==> config.mk <==
export PLATFORM = ihp-sg13g2
export DESIGN_NAME = detect_event_logger_flat
export DESIGN_NICKNAME = d
export VERILOG_FILES = /design/src/rtl/detect_event_logger_if.sv /design/src/rtl/detect_event_logger.sv /design/src/flat_wrapper.sv
export SDC_FILE = /design/constraint.sdc
export NUM_CORES = 1
export LEC_CHECK = 0
export BUFFER_PORTS_ARGS = -buffer_cell sg13g2_buf_2
export CAP_MARGIN = 20
export CORE_MARGIN = 20
export CORE_UTILIZATION = 45
export DETAILED_ROUTE_END_ITERATION = 12
export GPL_ROUTABILITY_DRIVEN = 0
export PLACE_DENSITY = 0.61
export SLEW_MARGIN = 30
export SYNTH_ARGS = -nofsm -noshare
export SYNTH_HDL_FRONTEND = slang
export SYNTH_SLANG_ARGS = --single-unit
==> constraint.sdc <==
create_clock -name clk -period 3.2 [get_ports clk]
set_clock_uncertainty 0.2 [all_clocks]
set_input_delay 0.48 -clock clk [delete_from_list [all_inputs] [get_ports clk]]
set_output_delay 0.48 -clock clk [all_outputs]
set_load 0.1 [all_outputs]
==> src/rtl/detect_event_logger_if.sv <==
// Event read-side handshake bundle for detect_event_logger.
// The logger drives it through the master modport and the host reads through the slave modport.
interface detect_event_logger_if #(
    parameter int TS_WIDTH  = 16,
    parameter int IDX_WIDTH = 8
);
    logic                 ev_valid;
    logic                 ev_ready;
    logic [TS_WIDTH-1:0]  ev_timestamp;
    logic [IDX_WIDTH-1:0] ev_index;

    modport master (
        output ev_valid,
        output ev_timestamp,
        output ev_index,
        input  ev_ready
    );

    modport slave (
        input  ev_valid,
        input  ev_timestamp,
        input  ev_index,
        output ev_ready
    );
endinterface

==> src/rtl/detect_event_logger.sv <==
// Timestamps detection pulses and queues them in a first-word-fall-through FIFO, with a sticky overflow flag.
// Optional macro DETECT_LOGGER_GAP_FILTER_EN rejects detections closer than MIN_GAP edges apart.
module detect_event_logger #(
    parameter int TS_WIDTH  = 16,
    parameter int IDX_WIDTH = 8,
    parameter int DEPTH     = 4,
    parameter int MIN_GAP   = 3
) (
    input  logic                  clk,
    input  logic                  reset,
    input  logic                  detected,
    input  logic                  clear_overflow,
    output logic [IDX_WIDTH-1:0]  total_count,
    output logic                  overflow,
    detect_event_logger_if.master ev
);
    localparam int PTR_W = $clog2(DEPTH);
    localparam int CNT_W = PTR_W + 1;

    typedef enum logic [1:0] {ST_EMPTY, ST_PARTIAL, ST_FULL} state_t;

    if (DEPTH < 2 || (DEPTH & (DEPTH - 1)) != 0 || MIN_GAP < 1) begin : g_bad_cfg
        $error("detect_event_logger: DEPTH must be a power of 2 >= 2 and MIN_GAP >= 1");
    end

    state_t               r_state;
    state_t               w_state_next;
    logic [PTR_W-1:0]     r_head;
    logic [PTR_W-1:0]     r_tail;
    logic [CNT_W-1:0]     r_count;
    logic [TS_WIDTH-1:0]  r_ts;
    logic [IDX_WIDTH-1:0] r_total;
    logic                 r_overflow;
    logic [TS_WIDTH-1:0]  r_head_ts;
    logic [IDX_WIDTH-1:0] r_head_idx;
    logic [TS_WIDTH-1:0]  r_ts_mem  [DEPTH];
    logic [IDX_WIDTH-1:0] r_idx_mem [DEPTH];

    logic                 w_accept;
    logic                 w_pop;
    logic                 w_push;
    logic                 w_drop;
    logic [PTR_W-1:0]     w_head_next;
    logic [CNT_W-1:0]     w_count_next;
    logic [TS_WIDTH-1:0]  w_head_ts_next;
    logic [IDX_WIDTH-1:0] w_head_idx_next;

`ifdef DETECT_LOGGER_GAP_FILTER_EN
    localparam int GAP_W = $clog2(MIN_GAP + 1);

    logic [GAP_W-1:0] r_since;
    logic             r_seen;

    // r_since saturates at MIN_GAP: it is the edge distance to the last accepted detection.
    assign w_accept = detected && (!r_seen || r_since >= GAP_W'(MIN_GAP));

    always_ff @(posedge clk) begin
        if (!reset) begin
            r_seen  <= 1'b0;
            r_since <= '0;
        end else if (w_accept) begin
            r_seen  <= 1'b1;
            r_since <= GAP_W'(1);
        end else if (r_since < GAP_W'(MIN_GAP)) begin
            r_since <= r_since + GAP_W'(1);
        end
    end
`else
    assign w_accept = detected;
`endif

    // NOTE: every signal written here gets a default first, so no path leaves it unassigned and no latch is inferred.
    always_comb begin
        w_pop        = (r_state != ST_EMPTY) && ev.ev_ready;
        w_push       = w_accept && ((r_state != ST_FULL) || w_pop);
        w_drop       = w_accept && !w_push;
        w_head_next  = w_pop ? r_head + PTR_W'(1) : r_head;
        w_count_next = r_count + CNT_W'(w_push) - CNT_W'(w_pop);
        w_state_next = r_state;

        case (r_state)
            ST_EMPTY: begin
                if (w_push) w_state_next = ST_PARTIAL;
            end
            ST_PARTIAL: begin
                if (w_push && !w_pop && r_count == CNT_W'(DEPTH - 1))
                    w_state_next = ST_FULL;
                else if (w_pop && !w_push && r_count == CNT_W'(1))
                    w_state_next = ST_EMPTY;
            end
            ST_FULL: begin
                if (w_pop && !w_push) w_state_next = ST_PARTIAL;
            end
            default: w_state_next = ST_EMPTY;
        endcase

        // The entry being written this edge becomes head when it lands in the head slot.
        if (w_push && w_head_next == r_tail) begin
            w_head_ts_next  = r_ts;
            w_head_idx_next = r_total;
        end else begin
            w_head_ts_next  = r_ts_mem[w_head_next];
            w_head_idx_next = r_idx_mem[w_head_next];
        end
    end

    // NOTE: state registers use non-blocking assignments so every flop samples pre-edge values.
    always_ff @(posedge clk) begin
        if (!reset) begin
            r_state    <= ST_EMPTY;
            r_head     <= '0;
            r_tail     <= '0;
            r_count    <= '0;
            r_ts       <= '0;
            r_total    <= '0;
            r_overflow <= 1'b0;
            r_head_ts  <= '0;
            r_head_idx <= '0;
        end else begin
            r_ts    <= r_ts + TS_WIDTH'(1);
            r_head  <= w_head_next;
            r_count <= w_count_next;
            r_state <= w_state_next;
            if (w_accept) r_total <= r_total + IDX_WIDTH'(1);
            if (w_push)   r_tail  <= r_tail + PTR_W'(1);
            if (w_drop)
                r_overflow <= 1'b1;
            else if (clear_overflow)
                r_overflow <= 1'b0;
            // Head registers only move while an entry exists, so they hold the last value when empty.
            if (w_state_next != ST_EMPTY) begin
                r_head_ts  <= w_head_ts_next;
                r_head_idx <= w_head_idx_next;
            end
        end
    end

    // NOTE: storage has no reset; validity is tracked by the pointers and occupancy alone.
    always_ff @(posedge clk) begin
        if (reset && w_push) begin
            r_ts_mem[r_tail]  <= r_ts;
            r_idx_mem[r_tail] <= r_total;
        end
    end

    assign ev.ev_valid     = (r_state != ST_EMPTY);
    assign ev.ev_timestamp = r_head_ts;
    assign ev.ev_index     = r_head_idx;
    assign total_count     = r_total;
    assign overflow        = r_overflow;
endmodule

==> src/flat_wrapper.sv <==
// flat-port wrapper written by rule: the top's interface ports become plain ports
module detect_event_logger_flat 
#(
    parameter int TS_WIDTH  = 16,
    parameter int IDX_WIDTH = 8,
    parameter int DEPTH     = 4,
    parameter int MIN_GAP   = 3
)
  (clk, reset, detected, clear_overflow, total_count, overflow, ev_ev_valid, ev_ev_timestamp, ev_ev_index, ev_ev_ready);
  detect_event_logger_if #(.TS_WIDTH(TS_WIDTH), .IDX_WIDTH(IDX_WIDTH)) ev_i ();
  input  logic clk;
  input  logic reset;
  input  logic detected;
  input  logic clear_overflow;
  output logic [IDX_WIDTH-1:0] total_count;
  output logic overflow;
  output wire logic [$bits(ev_i.ev_valid)-1:0] ev_ev_valid;
  output wire logic [$bits(ev_i.ev_timestamp)-1:0] ev_ev_timestamp;
  output wire logic [$bits(ev_i.ev_index)-1:0] ev_ev_index;
  input wire logic [$bits(ev_i.ev_ready)-1:0] ev_ev_ready;
  assign ev_ev_valid = ev_i.ev_valid;
  assign ev_ev_timestamp = ev_i.ev_timestamp;
  assign ev_ev_index = ev_i.ev_index;
  assign ev_i.ev_ready = ev_ev_ready;
  detect_event_logger #(.TS_WIDTH(TS_WIDTH), .IDX_WIDTH(IDX_WIDTH), .DEPTH(DEPTH), .MIN_GAP(MIN_GAP)) u_core (.clk(clk), .reset(reset), .detected(detected), .clear_overflow(clear_overflow), .total_count(total_count), .overflow(overflow), .ev(ev_i));
endmodule
==> qor.yml, run 1 <==
outcome: "finished, violations left"
failed_checks: "max-fanout violations"
clkSinkCount: 154
crit_path_start_kind: "flop"
holdBufCountCts: 0
setup_tns_ns: 0
crit_fanout: 8
slew_headroom: 0.7404
power.density_nw_per_um2: 336.4
yosysWarnings: 1
drt-total-wl_um: 23870
start_util: 0.4649
grt_max_degree: 17
min_period_ns: 2.124
antennaDiodeCount: 0
synthCells: 641
worstMarginPinSlew_ns: 0.6510
n_fill_cell: 1489
antenna_found_initial: 0
worstPathCellList: "o21ai_1 -> buf_1 -> and2_1 -> a22oi_1 -> a21oi_2 -> buf_2 -> buf_2 -> buf_1 -> or4_1 -> nand3_1"
num_tap_cells: 0
syn2layout_area_growth_pct: 20.58
regToRegSetupSlack_ns: 1.08
critPathTopFamily: "buffers and inverters"
hp-class: "reg2reg"
vias: 5073
post_cts_resized: 0
drtIter0Drc: 161
setup_violations: 0
grt_first_pass_wirelength_um: 37530
cp.arrival_ns: 2.17
drcViolationCount: 0
dr.pass1.iters: 4
fp.dieH_um: 211.6
ios: 39
cts_setup_buffers: 0
max_stage_delay_ns: 0.28
ys_ff_latch: 154
drv_fanout: 1
drtAntennaViolNets: 0
drive_gt1_frac: 0.1117
r2r_end: "u_core.ev.ev_timestamp[3]$_SDFFE_PN0P_"
clkSlewWorstSetupHoldPaths_ns: 0.03
grt_use_total: 0.07322
dieArea_um2: 44770
hold_viol_final: 0
endpoint: "u_core.ev.ev_timestamp[3]$_SDFFE_PN0P_"
r2r-start: "u_core.r_state[1]$_SDFF_PN0_"
grt_pass1_vias: 5425
clk_latency_ns: 0.37
std_cell_rows: 44
total_power_mw: 5.374
period_share: 0.6639
htreeDepth: 5
wl_per_cell_um: 27.22
grt_remaining_overflow: 0
synth.distinct_cells: 33
cts_buffer_depth: 3
port_buffers: 38
die_w_um: 211.6
path_depth: 10
r2r_cells: 10
avgViaCountPerCell: 5.784
post-dp-hpwl_um: 17110
crit_type: "reg2reg"
cp_num_buf_inv: 4
synth_area_per_cell_um2: 20.67
maxCapViolCount: 0
cp_slowest_cell: "o21ai_1"
nets: 878
root_buffer: "buf_8"
synth.cell_area_um2: 13250
numCtsBuffers: 49
cts_tree: "done"
end_kind: "flop"
rsz0062_at_grt: "false"
slew_viol_final: 0
fmax_ghz: 0.4707
critPathRequiredTime_ns: 3.24
p_leak_nw: 879.9
vdd_drop_max_v: 0.002520
ys_seq_area_frac: 0.5694
cp-startpoint: "u_core.r_state[1]$_SDFF_PN0_"
core_area_um2: 28500
## report_power, final
part / switching, mW / internal (mW) / total (mW)
clock: 0.669 / 1.49 / 2.16
sequential: 0.0400 / 2.74 / 2.78
combinational: 0.299 / 0.137 / 0.436
total: 1.01 / 4.36 / 5.37
## cells in the final DEF (no fill, tap or decap)
| cell | n |
|---|---|
| dfrbpq_1 | 154 |
| tiehi | 154 |
| mux2_1 | 97 |
| buf_1 | 59 |
| nand3_1 | 56 |
| buf_2 | 42 |
| nand2_1 | 39 |
| nor2_1 | 37 |
| buf_8 | 33 |
| o21ai_1 | 28 |
| nand2b_1 | 26 |
| a221oi_1 | 24 |
| or4_1 | 24 |
| xnor2_1 | 18 |
| inv_1 | 16 |
| buf_16 | 16 |
| xor2_1 | 13 |
| nor2b_1 | 5 |
| and2_1 | 5 |
| a21oi_2 | 4 |
| nand4_1 | 4 |
| a21oi_1 | 4 |
| nor3_1 | 3 |
| nand3b_1 | 3 |
| and4_1 | 2 |
| or3_1 | 2 |
| a22oi_1 | 2 |
| a21o_1 | 2 |
| nor3_2 | 1 |
| and3_1 | 1 |
| and3_2 | 1 |
| nor2_2 | 1 |
| or2_1 | 1 |
## tightest hold or removal path: stages (launching register included)
cell      delay, ns
dfrbpq_1       0.17
nand2_1        0.03
nand3_1        0.05
## final cells by class
type,instances,area [µm²],share of cell area
Inverter,10,54.43,0.003407
Tie cell,154,1118,0.06996
Multi-Input combinational cell,403,4913,0.3076
Clock inverter,6,32.66,0.002044
Timing Repair Buffer,101,809.2,0.05065
Clock buffer,49,1504,0.09415
Sequential cell,154,7544,0.4722
## worst min path at each step
stage / startpoint / end / cells after the start
final: u_core.ev.ev_timestamp[5]$_SDFFE_PN0P_ / u_core.ev.ev_timestamp[5]$_SDFFE_PN0P_ / 2
after floorplan: u_core.r_idx_mem[2][0]$_DFFE_PP_ / u_core.r_idx_mem[2][0]$_DFFE_PP_ / 1
after global placement: u_core.ev.ev_timestamp[6]$_SDFFE_PN0P_ / u_core.ev.ev_timestamp[6]$_SDFFE_PN0P_ / 2
after global routing: reset / u_core.r_ts[11]$_SDFF_PN0_ / 2
after CTS: reset / u_core.r_ts[11]$_SDFF_PN0_ / 2
after detailed placement: u_core.ev.ev_timestamp[5]$_SDFFE_PN0P_ / u_core.ev.ev_timestamp[5]$_SDFFE_PN0P_ / 2
## synthesized netlist by cell type (all sizes together)
library cell | number | area [µm²]
and2 | 5 | 45.36
nand2b | 26 | 235.9
nand4 | 4 | 43.55
xnor2 | 18 | 261.3
nor2b | 5 | 45.36
or4 | 24 | 348.4
and4 | 2 | 29.03
a21o | 2 | 25.40
a21oi | 8 | 94.35
and3 | 2 | 25.40
or3 | 2 | 25.40
buf | 73 | 729.4
nor3 | 4 | 43.55
tiehi | 1 | 7.258
nand3 | 56 | 508.0
nand3b | 3 | 38.10
xor2 | 13 | 188.7
inv | 10 | 54.43
nand2 | 39 | 283.0
a22oi | 2 | 21.70
nor2 | 38 | 279.4
or2 | 1 | 9.072
o21ai | 28 | 254.0
dfrbpq | 154 | 7544
mux2 | 97 | 1760
a221oi | 24 | 348.4
## registers in the layout (all words and copies together), names as in the netlist
register	count
u_core.ev.ev_index	8
u_core.r_ts	16
u_core.r_ts_mem	64
u_core.r_tail	2
u_core.r_idx_mem	32
u_core.r_state	2
u_core.r_head	2
u_core.r_count	3
u_core.overflow	1
u_core.ev.ev_timestamp	16
u_core.total_count	8
## layer usage
layer,vias up,wire length (µm),global-route usage
Metal5,-,0,0
Metal3,80,10550,0.1180
Metal4,0,370,0
Metal2,2316,12950,0.1819
Metal1,2677,-,-
## kinds of logic (layout without fill, tap and decap cells)
kind of cell    count (synthesis)  after routing  share of synthesized area
mux                            97             97                     0.1328
buf+inv                        83            166                    0.05916
xor+xnor                       31             31                    0.03396
simple gates                  211            211                     0.1479
other cells                     1            154                  0.0005478
compound gates                 64             64                    0.05614
flops                         154            154                     0.5694
## metrics by stage
stage               worst slack [ns]  cells  instance area, µm²    util  hold slack (ns)
finish                         1.076    877               15980  0.5605          0.09818
CTS                            1.095    877               15980  0.5605          0.09352
floorplan                      1.495    794               14360       -          0.09691
detailed placement            0.8634    822               14440  0.5066          0.09621
global placement              0.9271    822               14440  0.5066          0.09162
global route                  0.9358    877               15980  0.5605          0.09055
Note: power is estimated with default switching activity, not from simulation.
==> run 2: changes to the inputs <==
- ABC_AREA: not set -> 1
- PLACE_DENSITY: 0.61 -> 0.63
- clock period: 3.2 -> 1.8 ns (I/O delays scaled with it)
==> qor.yml, run 2 <==
fp.dieH_um: 211.8  # about the same
max_stage_delay_ns: 0.21  # -0.07 ns
clk_latency_ns: 0.38  # about the same
synth_xor_area_frac: 0.006557  # -0.02741
grt_use_total: 0.06851  # -0.004717
ys_ff_latch: 154  # unchanged
drtIter0Drc: 265  # +65%
vias: 6034  # +19%
wl_metal2_um: 12920  # -0.26%
ios: 39  # unchanged
critPathTopFamily: "buffers and inverters"
power.density_nw_per_um2: 570.1  # +69%
die_w_um: 211.8  # about the same
slew_headroom: 0.9080  # +0.1677
std_cell_rows: 44  # unchanged
reg.largest.list: "u_core.r_ts_mem: 64 flops, u_core.r_idx_mem: 32 flops"
cts_tree: "done"
end_kind: "output port"
synth_top_cells_by_count: "o21ai_1 (201), dfrbpq_1 (154), inv_1 (112)"
ys.flop_type: "dfrbpq_1"
setup_violations: 0  # unchanged
htreeDepth: 5  # unchanged
synth.top_cell.area_share: 0.5680  # -0.001403
layout_common_cells: "o21ai_1 (201), tiehi (154), dfrbpq_1 (151)"
rsz0062_at_grt: "true"
start_util: 0.4660  # +0.001146
synth_area_leaders: "dfrbpq_1 (57%), o21ai_1 (14%), nand2_1 (6.0%), a21oi_1 (5.2%), inv_1 (4.6%)"
synth_compound_area_frac: 0.1892  # +0.1331
seq_area_um2: 7550  # about the same
grt_remaining_overflow: 0  # unchanged
wl_metal3_um: 9618  # -8.8%
dr.pass1.iters: 5  # +1
multiInputGateArea_um2: 4580  # -6.8%
cp.arrival_ns: 1.22  # -0.95 ns
grt_first_pass_wirelength_um: 36380  # -3.1%
maxCapViolCount: 0  # unchanged
synth.cell_area_um2: 13280  # +0.25%
drtAntennaViolNets: 0  # unchanged
syn2layout_area_growth_pct: 28.25
period_share: 0.9393
numCtsBuffers: 49  # unchanged
nets: 1179  # +34%
final_util: 0.5977  # +0.03712
hp-class: "in2reg"
synth_area_per_cell_um2: 15.48  # -25%
vdd_drop_max_v: 0.01029  # +310%
clkSlewWorstSetupHoldPaths_ns: 0.03  # about the same
fin_ws_ns: 0.1092  # -0.9664 ns
fmax_ghz: 0.5914
total_power_mw: 9.711  # +81%
n_fill_cell: 1584  # +6.4%
post-dp-hpwl_um: 16380  # -4.3%
failed_checks: "max-fanout violations"
avgViaCountPerCell: 5.118  # -12%
pre_cts_ws_ns: -0.08810  # -0.9515 ns
largest_register_ffs: 64  # unchanged
num_tap_cells: 0  # unchanged
layout_commonest_cell: "o21ai_1"
wl_per_cell_um: 19.28  # -29%
worstPathCellList: "inv_2 -> nand2_2 -> buf_1 -> buf_1 -> buf_1 -> buf_1 -> buf_1 -> buf_1 -> buf_2"
grt_pass1_vias: 6148  # +13%
cp_slowest_cell: "buf_2"
top_register: "u_core.r_ts_mem"
outcome: "finished, violations left"
port_buffers: 38  # unchanged
crit_path_frequent_cell: "buf_1"
cp_num_buf_inv: 8  # +4
crit_path_start_kind: "flop"
wl_metal4_um: 187  # -49%
core_area_um2: 28500  # unchanged
synth_comb_area_leader: "compound AO/OA/AOI/OAI gates"
min_period_ns: 1.691
synthMuxAreaShare: 0  # -0.1328
grt_max_degree: 17  # unchanged
drive_gt1_frac: 0.1281  # +0.01633
dieArea_um2: 44860  # +0.20%
synth-simple-area-share: 0.1480  # about the same
synth.most_common_cell: "o21ai_1"
slew_viol_final: 0  # unchanged
cts_buffer_depth: 3  # unchanged
synth_top_area_cell: "dfrbpq_1"
ys_seq_area_frac: 0.5680  # -0.001403
worstMarginPinSlew_ns: 0.2306  # -0.4204 ns
drt-total-wl_um: 22730  # -4.8%
drv_fanout: 1  # unchanged
drcViolationCount: 0  # unchanged
p_leak_nw: 800.7  # -9.0%
antennaDiodeCount: 0  # unchanged
antenna_found_initial: 0  # unchanged
yosysWarnings: 1  # unchanged
synth.distinct_cells: 25  # -24%
root_buffer: "buf_8"
critPathRequiredTime_ns: 1.33  # -1.91 ns
crit_type: "reg2out"
crit_fanout: 4  # -4
clkSinkCount: 154  # unchanged
hold_viol_final: 0  # unchanged
synthCells: 858  # +34%
-- run 2: final timing paths --
check / start / endpoint / slack (ns) / cells after the start
worst min register to register: u_core.r_idx_mem[0][7]$_DFFE_PP_ / u_core.r_idx_mem[0][7]$_DFFE_PP_ / 0.09 / 2
worst max register to register: u_core.r_state[0]$_SDFF_PN0_ / u_core.ev.ev_timestamp[7]$_SDFFE_PN0P_ / 0.11 / 17
worst max-delay path: u_core.r_state[0]$_SDFF_PN0_ / ev_ev_valid / 0.11 / 9
worst min-delay path: detected / u_core.total_count[0]$_SDFFE_PN0P_ / 0.02 / 4
-- run 2: layer usage --
layer   track usage  share of wire
Metal5            0        0.00026
Metal4            0         0.0082
Metal3       0.1110           0.42
Metal2       0.1694           0.57
-- run 2: cells by family (layout without fill, tap and decap cells) --
kind of cell    count (synthesis)  count (layout)
buf+inv                       174             342
flops                         154             154
other cells                     1             154
simple gates                  246             246
xor+xnor                        6               6
compound gates                277             277
-- run 2: worst register-to-register path, delay by kind of cell, from the launching register on --
kind	cells	stage delay [ns]
XOR/XNOR	1	0.11
flip-flops	1	0.20
AND/OR/NAND/NOR	7	0.39
buffers and inverters	7	0.54
AO/OA/AOI/OAI	2	0.14
-- run 2: cell type report --
| class | instances | area share |
|---|---|---|
| clock inverters | 6 | 0.001917 |
| clock buffers | 50 | 0.08873 |
| multi-input cells | 529 | 0.2689 |
| flip-flops and latches | 154 | 0.4432 |
| repair buffers | 169 | 0.09310 |
| tie cells | 154 | 0.06562 |
| inverters | 117 | 0.03856 |
-- run 2: repair_timing --
| action | CTS | global route |
|---|---|---|
| hold endpoints to repair | 1 | 0 |
| setup buffers | 2 | 20 |
| hold buffers | 2 | 0 |
| setup endpoints to repair | 15 | 26 |
| gates resized for setup | 0 | 23 |
| pin swaps | 1 | 16 |
-- run 2: power breakdown --
part	switching, mW	internal (mW)	total [mW]
Sequential	0.0605	4.87	4.93
Combinational	0.649	0.313	0.963
Clock	1.17	2.65	3.82
Total	1.88	7.83	9.71
-- run 2: per-stage QoR --
stage               instance area [µm²]  std cells  setup TNS, ns  hold WS [ns]
global route                      17030       1179       -0.04717       0.02890
floorplan                         14440       1011              0       0.06788
detailed placement                15160       1099         -1.228       0.08140
global placement                  15160       1099        -0.2825       0.07787
CTS                               16760       1159              0      0.005595
finish                            17030       1179              0       0.02372
==> run 3: changes to the inputs <==
- ABC_AREA: 1 -> 0
==> qor.yml, run 3 (same netlist as run 1, synthesis figures left out) <==
drcViolationCount: 0  # unchanged
worstMarginPinSlew_ns: 0.3633  # +0.1327 ns
syn2layout_area_growth_pct: 23.84
cp-startpoint: "u_core.r_state[0]$_SDFF_PN0_"
clkSlewWorstSetupHoldPaths_ns: 0.03  # about the same
r2r_cells: 9  # -8
critPathRequiredTime_ns: 1.85  # +0.52 ns
die_w_um: 211.6  # about the same
final_util: 0.5757  # -0.02196
hold_viol_final: 0  # unchanged
layout_common_cells: "dfrbpq_1 (154), tiehi (154), mux2_1 (97)"
vias: 5038  # -17%
hold_path.startpoint: "ev_ev_ready"
grt_first_pass_wirelength_um: 36510  # +0.36%
slew_viol_final: 0  # unchanged
ios: 39  # unchanged
vdd_drop_max_v: 0.01222  # +19%
min_period_ns: 1.645  # -0.04625 ns
num_tap_cells: 0  # unchanged
reg.largest.list: "u_core.r_ts_mem: 64 flops, u_core.r_idx_mem: 32 flops"
nets: 902  # -23%
root_buffer: "buf_8"
cp.arrival_ns: 1.69  # +0.47 ns
slew_headroom: 0.8551  # -0.05292
maxCapViolCount: 0  # unchanged
total_power_mw: 9.556  # -1.6%
wl_per_cell_um: 25.47  # +32%
dieArea_um2: 44770  # -0.20%
hp-class: "in2reg"
grt_use_total: 0.07058  # +0.002073
rsz0062_at_grt: "false"
post-dp-hpwl_um: 16960  # +3.6%
port_buffers: 38  # unchanged
cts_tree: "done"
largest_register_ffs: 64  # unchanged
core_area_um2: 28500  # unchanged
clkSinkCount: 154  # unchanged
drive_gt1_frac: 0.1398  # +0.01177
p_leak_nw: 866.0  # +8.2%
cts_buffer_depth: 3  # unchanged
place_area_um2: 14770  # -2.6%
drtAntennaViolNets: 0  # unchanged
avgViaCountPerCell: 5.592  # +9.3%
drv_fanout: 1  # unchanged
htreeDepth: 5  # unchanged
endpoint: "u_core.ev.ev_timestamp[1]$_SDFFE_PN0P_"
numCtsBuffers: 49  # unchanged
period_share: 0.9136  # -0.02569
drtIter0Drc: 197  # -26%
crit_path_start_kind: "flop"
grt_remaining_overflow: 0  # unchanged
drt-total-wl_um: 22950  # +0.97%
failed_checks: "max-fanout violations"
fmax_ghz: 0.6081  # +2.8%
antennaDiodeCount: 0  # unchanged
grt_pass1_vias: 5534  # -10%
antenna_found_initial: 0  # unchanged
grt_max_degree: 17  # unchanged
std_cell_rows: 44  # unchanged
crit_type: "reg2reg"
outcome: "finished, violations left"
top_register: "u_core.r_ts_mem"
start_util: 0.4649  # -0.001146
fin_area_um2: 16410  # -3.7%
power.density_nw_per_um2: 582.4  # +2.2%
fp.dieH_um: 211.6  # about the same
crit_fanout: 8  # +4
dr.pass1.iters: 4  # -1
r2r-start: "u_core.r_state[0]$_SDFF_PN0_"
setup_violations: 0  # unchanged
clk_latency_ns: 0.37  # about the same
r2r_end: "u_core.ev.ev_timestamp[1]$_SDFFE_PN0P_"
setup_tns_ns: 0  # unchanged
regToRegSetupSlack_ns: 0.16  # +0.05 ns
end_kind: "flop"
## run 3: changes by cell type in the layout (fill, tap and decap cells not counted), moves of 15 or more
cell and change:
mux2_1 +97, nor3_1 -20, nor2b_1 -21, xnor2_1 +15, or4_1 +24, nor2_1 -25
nand3_1 +50, a21oi_1 -72, inv_1 -100, nand2_1 -68, o21ai_1 -173, a221oi_1 +24
buf_1 -37, nand2b_1 +24
## run 3: worst min path at each step
| stage | to | slack, ns | cells past startpoint |
|---|---|---|---|
| final | u_core.r_state[0]$_SDFF_PN0_ | 0.07 | 5 |
| after global routing | u_core.r_state[0]$_SDFF_PN0_ | 0.07 | 5 |
| after CTS | u_core.r_state[1]$_SDFF_PN0_ | 0.04 | 5 |
| after detailed placement | u_core.ev.ev_timestamp[11]$_SDFFE_PN0P_ | 0.1 | 2 |
| after global placement | u_core.ev.ev_timestamp[3]$_SDFFE_PN0P_ | 0.09 | 2 |
| after floorplan | u_core.r_idx_mem[2][0]$_DFFE_PP_ | 0.1 | 1 |
## run 3: repair_timing
item                                    4_1_cts  5_1_grt
hold endpoints to repair                      4        0
endpoints found under the setup margin        0       49
hold buffers                                  4        0
gates resized for setup                       0        1
setup buffers                                 0        3
## run 3: final cells by class
| cell class | count | area, µm² |
|---|---|---|
| sequential | 154 | 7544 |
| clock inverter | 6 | 32.66 |
| fill | 1455 | 12090 |
| timing repair buffer | 125 | 1234 |
| inverter | 10 | 54.43 |
| tie | 154 | 1118 |
| multi-input combinational | 403 | 4921 |
| clock buffer | 49 | 1504 |
## run 3: where the power goes
group          switching, mW  internal [mW]
clock                   1.15           2.64
sequential            0.0715           4.87
combinational          0.535          0.284
total                   1.76           7.80
## run 3: per-layer routing
layer	global-route usage	wire [µm]	vias up
Metal1	-	-	2727
Metal2	0.1777	12310	2225
Metal3	0.1116	10060	84
Metal4	0.0003958	572	2
Metal5	0	13	-
## run 3: critical path, stage by stage (launching register included)
cell and delay, ns:
dfrbpq_1 0.20, o21ai_1 0.10, buf_2 0.13, xnor2_1 0.19, nand3b_1 0.13, a21oi_2 0.09
buf_8 0.11, buf_2 0.11, or4_1 0.21, nand3_1 0.05
## run 3: through the flow
| stage | hold WS [ns] | worst slack, ns | cells |
|---|---|---|---|
| global placement | 0.09207 | 0.004946 | 839 |
| global route | 0.06945 | 0.01350 | 901 |
| finish | 0.06601 | 0.1555 | 901 |
| CTS | 0.04479 | 0.01306 | 898 |
| floorplan | 0.09691 | 0.09517 | 794 |
| detailed placement | 0.09624 | -0.01222 | 839 |
